[src/rtl/axi_bram_responder_pkg.sv]
// Shared types and helpers for the AXI4 BRAM responder.
// Latency: n/a (types, constants and pure functions only).
// Backpressure: n/a.
// Optional feature macro: AXI_BRAM_RESPONDER_WRAP_EN enables WRAP burst support.
package axi_bram_responder_pkg;

    localparam int AXI_ID_W   = 6;
    localparam int AXI_DATA_W = 32;

    typedef enum logic [1:0] {
        OKAY   = 2'b00,
        SLVERR = 2'b10
    } axi_resp_t;

    typedef enum logic [1:0] {
        FIXED = 2'b00,
        INCR  = 2'b01,
        WRAP  = 2'b10
    } axi_burst_t;

    typedef enum logic [1:0] {
        ST_IDLE,
        ST_WRITE,
        ST_WRESP,
        ST_READ
    } state_t;

    // One buffered read beat: response code, last flag and data word.
    typedef struct packed {
        axi_resp_t             resp;
        logic                  last;
        logic [AXI_DATA_W-1:0] data;
    } rd_beat_t;

    localparam int RD_BEAT_W = $bits(rd_beat_t);

    // Size/burst combinations this responder cannot serve.
    function automatic logic req_err(input logic [2:0] size, input logic [1:0] burst);
        logic err;
        err = (size > 3'd2) || (burst == 2'b11);
`ifndef AXI_BRAM_RESPONDER_WRAP_EN
        err = err || (burst == WRAP);
`endif
        return err;
    endfunction

`ifdef AXI_BRAM_RESPONDER_WRAP_EN
    // WRAP bursts are only legal with 2, 4, 8 or 16 beats.
    function automatic logic wrap_len_ok(input logic [7:0] len);
        return (len == 8'd1) || (len == 8'd3) || (len == 8'd7) || (len == 8'd15);
    endfunction
`endif

endpackage

[src/rtl/axi_bram_rd_buffer.sv]
// Two-entry FIFO holding returned BRAM read words until the R channel accepts them.
// Latency: a word written in cycle N is visible at the output in cycle N+1.
// Backpressure: o_full / o_almost_full let the producer throttle; head stays stable while not popped.
// Ports: i_wr_vld/i_wr_dat push side, o_rd_vld/i_rd_rdy/o_rd_dat pop side, o_full/o_almost_full status.
module axi_bram_rd_buffer #(
    parameter int W = 35
) (
    input  logic         clk,
    input  logic         rst,
    input  logic         i_wr_vld,
    input  logic [W-1:0] i_wr_dat,
    output logic         o_rd_vld,
    input  logic         i_rd_rdy,
    output logic [W-1:0] o_rd_dat,
    output logic         o_full,
    output logic         o_almost_full
);

    logic [W-1:0] r_mem [2];
    logic         r_wr_ptr;
    logic         r_rd_ptr;
    logic [1:0]   r_count;
    logic         w_push;
    logic         w_pop;

    assign w_push        = i_wr_vld && (r_count != 2'd2);
    assign w_pop         = o_rd_vld && i_rd_rdy;
    assign o_rd_vld      = (r_count != 2'd0);
    assign o_rd_dat      = r_mem[r_rd_ptr];
    assign o_full        = (r_count == 2'd2);
    assign o_almost_full = (r_count == 2'd1);

    always_ff @(posedge clk) begin
        if (rst) begin
            r_mem[0] <= '0;
            r_mem[1] <= '0;
            r_wr_ptr <= 1'b0;
            r_rd_ptr <= 1'b0;
            r_count  <= 2'd0;
        end else begin
            if (w_push) begin
                r_mem[r_wr_ptr] <= i_wr_dat;
                r_wr_ptr        <= ~r_wr_ptr;
            end
            if (w_pop) begin
                r_rd_ptr <= ~r_rd_ptr;
            end
            r_count <= r_count + {1'b0, w_push} - {1'b0, w_pop};
        end
    end

endmodule

[src/rtl/axi_bram_responder.sv]
// AXI4 slave serving one burst at a time from a single-port BRAM, alternating reads/writes on contention.
// Latency: first R beat 2 cycles after AR handshake; B one cycle after the final W beat.
// Backpressure: R stalls hold data in a 2-entry buffer and throttle BRAM reads; B holds until bready.
// Ports: s_axi_aw*/w*/b*/ar*/r* AXI4 slave (6-bit ID, 32-bit data), bram_* single-port BRAM master.
// Optional feature macro: AXI_BRAM_RESPONDER_WRAP_EN (WRAP bursts; otherwise WRAP returns SLVERR).
module axi_bram_responder
    import axi_bram_responder_pkg::*;
#(
    parameter int MEM_ADDR_W = 14
) (
    input  logic                  clk,
    input  logic                  rst,
    input  logic                  s_axi_awvalid,
    output logic                  s_axi_awready,
    input  logic [AXI_ID_W-1:0]   s_axi_awid,
    input  logic [31:0]           s_axi_awaddr,
    input  logic [7:0]            s_axi_awlen,
    input  logic [2:0]            s_axi_awsize,
    input  logic [1:0]            s_axi_awburst,
    input  logic                  s_axi_wvalid,
    output logic                  s_axi_wready,
    input  logic [AXI_DATA_W-1:0] s_axi_wdata,
    input  logic [3:0]            s_axi_wstrb,
    input  logic                  s_axi_wlast,
    output logic                  s_axi_bvalid,
    input  logic                  s_axi_bready,
    output logic [AXI_ID_W-1:0]   s_axi_bid,
    output logic [1:0]            s_axi_bresp,
    input  logic                  s_axi_arvalid,
    output logic                  s_axi_arready,
    input  logic [AXI_ID_W-1:0]   s_axi_arid,
    input  logic [31:0]           s_axi_araddr,
    input  logic [7:0]            s_axi_arlen,
    input  logic [2:0]            s_axi_arsize,
    input  logic [1:0]            s_axi_arburst,
    output logic                  s_axi_rvalid,
    input  logic                  s_axi_rready,
    output logic [AXI_ID_W-1:0]   s_axi_rid,
    output logic [AXI_DATA_W-1:0] s_axi_rdata,
    output logic [1:0]            s_axi_rresp,
    output logic                  s_axi_rlast,
    output logic [MEM_ADDR_W-1:0] bram_addr,
    output logic                  bram_en,
    output logic [3:0]            bram_we,
    output logic [AXI_DATA_W-1:0] bram_din,
    input  logic [AXI_DATA_W-1:0] bram_dout
);

    state_t              r_state;
    logic                r_pref_wr;       // contested grant goes to writes when set
    logic [AXI_ID_W-1:0] r_id;
    logic [31:0]         r_addr;
    logic [8:0]          r_beats;         // writes: beats left; reads: BRAM reads left to issue
    logic [2:0]          r_size;
    logic [1:0]          r_burst;
    logic                r_err;
    logic                r_wlast_err;
    logic                r_bvalid;
    logic [1:0]          r_bresp;
    logic                r_inflight;      // a BRAM read was issued last cycle
    logic                r_inflight_last;
`ifdef AXI_BRAM_RESPONDER_WRAP_EN
    logic [31:0]         r_wrap_mask;
`endif

    logic                w_idle, w_aw_grant, w_ar_grant;
    logic                w_aw_hs, w_ar_hs, w_w_hs, w_r_hs;
    logic [AXI_ID_W-1:0] w_cap_id;
    logic [31:0]         w_cap_addr;
    logic [7:0]          w_cap_len;
    logic [2:0]          w_cap_size;
    logic [1:0]          w_cap_burst;
    logic                w_cap_err;
    logic                w_wlast_bad;
    logic                w_issue;
    logic                w_full, w_afull;
    logic [31:0]         w_inc, w_next_addr;
    rd_beat_t            w_push_beat, w_head;
    logic [RD_BEAT_W-1:0] w_head_raw;

    // Arbitration: readies only in IDLE, at most one at a time.
    assign w_idle        = (r_state == ST_IDLE) && !rst;
    assign w_aw_grant    = s_axi_awvalid && (!s_axi_arvalid || r_pref_wr);
    assign w_ar_grant    = s_axi_arvalid && !w_aw_grant;
    assign s_axi_awready = w_idle && w_aw_grant;
    assign s_axi_arready = w_idle && w_ar_grant;
    assign s_axi_wready  = (r_state == ST_WRITE) && !rst;
    assign w_aw_hs       = s_axi_awvalid && s_axi_awready;
    assign w_ar_hs       = s_axi_arvalid && s_axi_arready;
    assign w_w_hs        = s_axi_wvalid && s_axi_wready;
    assign w_r_hs        = s_axi_rvalid && s_axi_rready;
    assign w_wlast_bad   = s_axi_wlast != (r_beats == 9'd1);

    always_comb begin
        w_cap_id    = w_aw_hs ? s_axi_awid    : s_axi_arid;
        w_cap_addr  = w_aw_hs ? s_axi_awaddr  : s_axi_araddr;
        w_cap_len   = w_aw_hs ? s_axi_awlen   : s_axi_arlen;
        w_cap_size  = w_aw_hs ? s_axi_awsize  : s_axi_arsize;
        w_cap_burst = w_aw_hs ? s_axi_awburst : s_axi_arburst;
        w_cap_err   = req_err(w_cap_size, w_cap_burst);
`ifdef AXI_BRAM_RESPONDER_WRAP_EN
        if (w_cap_burst == WRAP && !wrap_len_ok(w_cap_len)) begin
            w_cap_err = 1'b1;
        end
`endif
    end

    // Issue a read only if the buffer cannot overflow, counting the word in flight
    // and crediting a word leaving on R this cycle.
    assign w_issue = (r_state == ST_READ) && !rst && (r_beats != 9'd0) &&
                     (w_r_hs || (!w_full && !(w_afull && r_inflight)));

    // Error transactions still step through their beats, but never touch the BRAM.
    assign bram_en   = (w_issue || w_w_hs) && !r_err;
    assign bram_we   = (w_w_hs && !r_err) ? s_axi_wstrb : 4'd0;
    assign bram_din  = (w_w_hs && !r_err) ? s_axi_wdata : '0;
    assign bram_addr = bram_en ? r_addr[MEM_ADDR_W+1:2] : '0;

    assign w_inc = 32'd1 << r_size;
    always_comb begin
        case (r_burst)
            INCR:    w_next_addr = r_addr + w_inc;
`ifdef AXI_BRAM_RESPONDER_WRAP_EN
            // Low bits advance within the (len+1)*2^size window, high bits stay at its base.
            WRAP:    w_next_addr = (r_addr & ~r_wrap_mask) | ((r_addr + w_inc) & r_wrap_mask);
`endif
            default: w_next_addr = r_addr;
        endcase
    end

    always_ff @(posedge clk) begin
        if (rst) begin
            r_state         <= ST_IDLE;
            r_pref_wr       <= 1'b1;
            r_id            <= '0;
            r_addr          <= '0;
            r_beats         <= '0;
            r_size          <= '0;
            r_burst         <= '0;
            r_err           <= 1'b0;
            r_wlast_err     <= 1'b0;
            r_bvalid        <= 1'b0;
            r_bresp         <= OKAY;
            r_inflight      <= 1'b0;
            r_inflight_last <= 1'b0;
`ifdef AXI_BRAM_RESPONDER_WRAP_EN
            r_wrap_mask     <= '0;
`endif
        end else begin
            r_inflight      <= w_issue;
            r_inflight_last <= w_issue && (r_beats == 9'd1);
            if (w_aw_hs || w_ar_hs) begin
                r_id        <= w_cap_id;
                r_addr      <= w_cap_addr;
                r_beats     <= {1'b0, w_cap_len} + 9'd1;
                r_size      <= w_cap_size;
                r_burst     <= w_cap_burst;
                r_err       <= w_cap_err;
                r_wlast_err <= 1'b0;
`ifdef AXI_BRAM_RESPONDER_WRAP_EN
                r_wrap_mask <= (({24'd0, w_cap_len} + 32'd1) << w_cap_size) - 32'd1;
`endif
            end else if (w_issue || w_w_hs) begin
                r_addr <= w_next_addr;
            end
            case (r_state)
                ST_IDLE: begin
                    // The toggle only moves when both channels competed.
                    if (w_aw_hs) begin
                        r_state <= ST_WRITE;
                        if (s_axi_arvalid) r_pref_wr <= 1'b0;
                    end else if (w_ar_hs) begin
                        r_state <= ST_READ;
                        if (s_axi_awvalid) r_pref_wr <= 1'b1;
                    end
                end
                ST_WRITE: begin
                    if (w_w_hs) begin
                        r_beats <= r_beats - 9'd1;
                        if (w_wlast_bad) r_wlast_err <= 1'b1;
                        if (r_beats == 9'd1) begin
                            r_state  <= ST_WRESP;
                            r_bvalid <= 1'b1;
                            r_bresp  <= (r_err || r_wlast_err || w_wlast_bad) ? SLVERR : OKAY;
                        end
                    end
                end
                ST_WRESP: begin
                    if (s_axi_bready) begin
                        r_bvalid <= 1'b0;
                        r_state  <= ST_IDLE;
                    end
                end
                ST_READ: begin
                    if (w_issue) r_beats <= r_beats - 9'd1;
                    if (w_r_hs && s_axi_rlast) r_state <= ST_IDLE;
                end
                default: r_state <= ST_IDLE;
            endcase
        end
    end

    always_comb begin
        w_push_beat.resp = r_err ? SLVERR : OKAY;
        w_push_beat.last = r_inflight_last;
        w_push_beat.data = r_err ? '0 : bram_dout;
    end

    axi_bram_rd_buffer #(
        .W (RD_BEAT_W)
    ) u_rd_buffer (
        .clk           (clk),
        .rst           (rst),
        .i_wr_vld      (r_inflight),
        .i_wr_dat      (w_push_beat),
        .o_rd_vld      (s_axi_rvalid),
        .i_rd_rdy      (s_axi_rready),
        .o_rd_dat      (w_head_raw),
        .o_full        (w_full),
        .o_almost_full (w_afull)
    );

    assign w_head       = rd_beat_t'(w_head_raw);
    assign s_axi_rdata  = w_head.data;
    assign s_axi_rresp  = w_head.resp;
    assign s_axi_rlast  = w_head.last;
    assign s_axi_rid    = r_id;
    assign s_axi_bid    = r_id;
    assign s_axi_bvalid = r_bvalid;
    assign s_axi_bresp  = r_bresp;

endmodule

[config.mk]
export PLATFORM = ihp-sg13g2
export DESIGN_NAME = axi_bram_responder
export DESIGN_NICKNAME = d
export VERILOG_FILES = /design/src/rtl/axi_bram_responder_pkg.sv /design/src/rtl/axi_bram_rd_buffer.sv /design/src/rtl/axi_bram_responder.sv
export SDC_FILE = /design/constraint.sdc
export NUM_CORES = 1
export LEC_CHECK = 0
export ABC_AREA = 1
export BUFFER_PORTS_ARGS = -buffer_cell sg13g2_buf_2
export CAP_MARGIN = 20
export CORE_MARGIN = 20
export CORE_UTILIZATION = 40
export CTS_CLUSTER_SIZE = 8
export DETAILED_ROUTE_END_ITERATION = 8
export GPL_ROUTABILITY_DRIVEN = 0
export PLACE_DENSITY_LB_ADDON = 0.08
export SETUP_SLACK_MARGIN = 0.05
export SYNTH_ARGS = -nofsm -noshare
export SYNTH_HDL_FRONTEND = slang
export SYNTH_SLANG_ARGS = --single-unit
[constraint.sdc]
create_clock -name clk -period 4.05 [get_ports clk]
set_input_delay 0.405 -clock clk [delete_from_list [all_inputs] [get_ports clk]]
set_output_delay 0.405 -clock clk [all_outputs]
set_load 0.03 [all_outputs]
==> impl_table.tex <==
\begin{tabular}{lr}
\hline
Metric & Value \\
\hline
\multicolumn{2}{l}{\textbf{Clocking}} \\
\quad Hold buffers post-CTS & 0 \\
\quad Root Buffer Master & buf\_8 \\
\quad Cells resized by post-CTS repair & 0 \\
\quad Clock tree from TritonCTS & built \\
\quad Post-CTS setup-driven buffer insertion count & 0 \\
\quad H-tree depth reported by CTS & 5 \\
\quad TritonCTS Buffers & 49 \\
\quad Worst-Skew Late Latency & 0.37 ns \\
\quad Buffers from clock root to sink, at most & 3 \\
\quad Sinks on Clock Net & 118 \\
\quad Worst-path clk slew & 0.02 ns \\
\multicolumn{2}{l}{\textbf{Layout}} \\
\quad Area Overhead vs Synth & 37.9\% \\
\quad Most common cell after layout, fill and taps aside & buf\_2 \\
\quad Commonest non-fill, non-tap cells in the layout & 248 x buf\_2, 157 x inv\_1, 135 x o21ai\_1, 118 x dfrbpq\_1, 118 x tiehi \\
\quad \# nets final & 1541 \\
\quad Number of filler instances in the final layout & 1810 \\
\quad Share of layout cells above drive strength 1 & 0.230 \\
\quad Final antenna diode count & 0 \\
\multicolumn{2}{l}{\textbf{Setup path}} \\
\quad Largest fanout on the critical path & 8 \\
\quad Slowest library cell on the worst path & buf\_1 \\
\quad Buffer and inverter count on the worst path & 7 \\
\quad Critical setup path kind & reg -> out \\
\quad Biggest cell delay along the critical path & 0.21 ns \\
\quad Kind of cell adding the most delay to the critical path & simple AND/OR/NAND/NOR gates \\
\quad Cells along the critical path & nor2\_1, inv\_1, nor2\_1, inv\_1, nor2\_1, inv\_1, nor2\_1, nand3b\_1, inv\_1, nor2\_2, nor2\_1, inv\_1, buf\_1, nor2\_1, buf\_2 \\
\quad Dominant cell type by count on the critical path & nor2\_1 \\
\quad Required time at the worst-slack endpoint & 3.64 ns \\
\quad Arrival time of data at the critical path endpoint & 2.01 ns \\
\quad Critical path startpoint category & flip-flop \\
\quad Capturing element type of the critical path & primary output \\
\multicolumn{2}{l}{\textbf{Routing}} \\
\quad Wire length on Metal4 & 369 um \\
\quad Count of nets left with antenna violations after detail routing & 0 \\
\quad WL per Instance & 22.0 um \\
\quad DR pass1 iterations & 4 \\
\quad DR WL Metal3 & 12900 um \\
\quad Count of routing violations after the opening detailed-route iteration & 245 \\
\quad Vias per inst & 4.98 \\
\quad Drc violations & 0 \\
\quad Sum of routed wire segments on Metal2 & 17000 um \\
\quad Via count & 6822 \\
\quad Sum of routed wire length over all layers & 30200 um \\
\multicolumn{2}{l}{\textbf{Floorplanning}} \\
\quad Horiz. Die Dim & 217 um \\
\quad Core Area & 30600 um\^{}2 \\
\quad Die H & 217 um \\
\quad Row Count & 46 \\
\quad Area of the die & 46900 um\^{}2 \\
\quad Top-level I/O count & 283 \\
\quad Initial core utilization & 0.408 \\
\quad Total number of tap cells & 0 \\
\multicolumn{2}{l}{\textbf{Power and ir drop}} \\
\quad Sw frac & 0.226 \\
\quad Pwr/cell area & 234 nW/um\^{}2 \\
\quad Leakage & 0.931 uW \\
\quad Part of the total power dissipated in combinational logic & 0.156 \\
\quad Internal portion of total power & 3120 uW \\
\quad Clock power frac & 0.408 \\
\quad Switching Power & 908 uW \\
\quad Peak supply drop & 0.00548 V \\
\quad Reg power frac & 0.436 \\
\quad Power consumption & 4020 uW \\
\multicolumn{2}{l}{\textbf{Worst hold path}} \\
\quad Min-Delay Path Class & in -> reg \\
\multicolumn{2}{l}{\textbf{Synth}} \\
\quad Avg Inst Size Synth & 13.4 um\^{}2 \\
\quad Synthesized-area fraction occupied by ao, oa, aoi and oai cells & 0.177 \\
\quad Post-Synthesis Cells & 934 \\
\quad Xor and xnor area share after synthesis & 0.00930 \\
\quad Total standard cell area after synthesis & 12500 um\^{}2 \\
\quad Cells taking the most area after synthesis & dfrbpq\_1 46\%, o21ai\_1 9.8\%, nand3\_1 6.9\% \\
\quad Combinational family with the most area after synthesis & simple AND/OR/NAND/NOR gates \\
\quad Most area-hungry cell type in the Yosys netlist & dfrbpq\_1 \\
\quad Fraction of synthesized area in multiplexers & 0.00145 \\
\quad Sequential fraction of the synthesis area & 0.463 \\
\quad Simple-gate area share of the yosys netlist & 0.243 \\
\quad Fraction of post-synthesis cell area in the top cell type by area & 0.463 \\
\quad Synth unique cells & 30 \\
\quad Post-synth top flop & dfrbpq\_1 \\
\quad Synthesis-stage register bit count & 118 \\
\quad Warnings, synthesis & 1 \\
\multicolumn{2}{l}{\textbf{Run}} \\
\quad Count of maximum capacitance violations & 0 \\
\multicolumn{2}{l}{\textbf{Status}} \\
\quad Result of the run & complete, but fails checks \\
\quad Violations in the final reports & fanout limit \\
\multicolumn{2}{l}{\textbf{STA}} \\
\quad Hold Vio Cnt, Final & 0 \\
\quad Max frequency & 415 MHz \\
\quad Relative slew margins & 0.870 \\
\quad Setup tns final & 0 ns \\
\quad Worst hold slack across all endpoints & 0.201 ns \\
\quad Number of slew-limit violations in the final report & 0 \\
\quad Minimum period implied by the final worst setup slack & 2.41 ns \\
\quad Number of max-fanout violations in the final report & 1 \\
\quad Worst Max-Slew Pin Slew & 0.327 ns \\
\quad RSZ-0062 raised after global routing & no \\
\quad Clk\_skew & 0.00704 ns \\
\quad Number of setup violations in the final report & 0 \\
\quad Final cycle utilization of the critical path & 0.595 \\
\multicolumn{2}{l}{\textbf{Global route}} \\
\quad First-pass GRT wire length & 46500 um \\
\quad Via count of the first global-routing pass & 7147 \\
\quad Largest net degree at the start of global routing & 17 \\
\quad GRT Resource Usage Total & 0.0853 \\
\quad Initial antenna violation count & 0 \\
\quad Final global-route overflow total & 0 \\
\multicolumn{2}{l}{\textbf{Place}} \\
\quad Number of buffers inserted by port buffering & 248 \\
\quad Placed wire-length estimate & 24400 um \\
\hline
\end{tabular}
## logic make-up (layout without fill, tap and decap cells)
| family | Yosys count | count (layout) |
|---|---|---|
| simple gates | 358 | 358 |
| xor+xnor | 8 | 8 |
| buf+inv | 214 | 533 |
| other cells | 2 | 120 |
| compound gates | 233 | 233 |
| mux | 1 | 1 |
| flops | 118 | 118 |
## path summary, 6_finish.rpt
path,to,cells after the start,start,slack [ns]
setup / recovery,bram_addr[8],15,r_beats[1],1.64
setup reg to reg,r_addr[12],18,r_beats[1],1.78
hold / removal,s_axi_bvalid,2,s_axi_bready,0.20
hold reg to reg,flip-flop,1,u_rd_buffer.r_rd_ptr,0.28
## cells in the mapped netlist (2+ instances only)
cell	number
a21oi_1	77
a21oi_2	2
a221oi_1	14
a22oi_1	4
buf_1	63
dfrbpq_1	118
inv_1	147
inv_2	2
nand2_1	81
nand2_2	10
nand2b_1	29
nand3_1	95
nand3b_1	7
nor2_1	72
nor2_2	2
nor2b_1	47
nor3_1	11
o21ai_1	135
xnor2_1	5
xor2_1	3
## metrics by stage
step                      instances  instance area, um^2  setup WS, ns  utilization
after floorplan                1052                13300          1.84            -
after global placement         1312                15700          1.69        0.511
after detailed placement       1312                15700          1.66        0.511
after CTS                      1371                17200          1.59        0.562
after global routing           1371                17200          1.40        0.562
final                          1371                17200          1.64        0.562
## registers in the layout, indices dropped and copies added, names as in the netlist, named ones only
name	flops
r_pref_wr	1
r_beats	9
r_err	1
r_addr	16
r_state	2
r_inflight	1
r_size	3
s_axi_bresp	1
r_inflight_last	1
u_rd_buffer.r_wr_ptr	1
r_wlast_err	1
u_rd_buffer.r_mem	68
s_axi_bid	6
s_axi_bvalid	1
u_rd_buffer.r_count	2
u_rd_buffer.r_rd_ptr	1
r_burst	2
## power by group through the flow
stage,clock network (uW),logic [uW],registers (uW)
global placement,0,621,1760
CTS,1660,630,1750
global route,1730,703,1760
detailed placement,0,626,1770
floorplan,0,429,1760
finish,1640,628,1750
## cell type report
type                    instances  area [um^2]  share of cell area
flip-flops and latches        118         5780               0.336
inverters                     149          815              0.0473
repair buffers                325         2810               0.163
clock buffers                  49         1500              0.0874
clock inverters                10         54.4             0.00316
multi-input cells             600         5380               0.312
tie cells                     120          871              0.0506
## metal layers
metal | part of all wire | track usage
Metal5 | 0 | 0
Metal4 | 0.012 | 0.000280
Metal3 | 0.43 | 0.133
Metal2 | 0.56 | 0.217
Note: power is estimated with default switching activity, not from simulation.
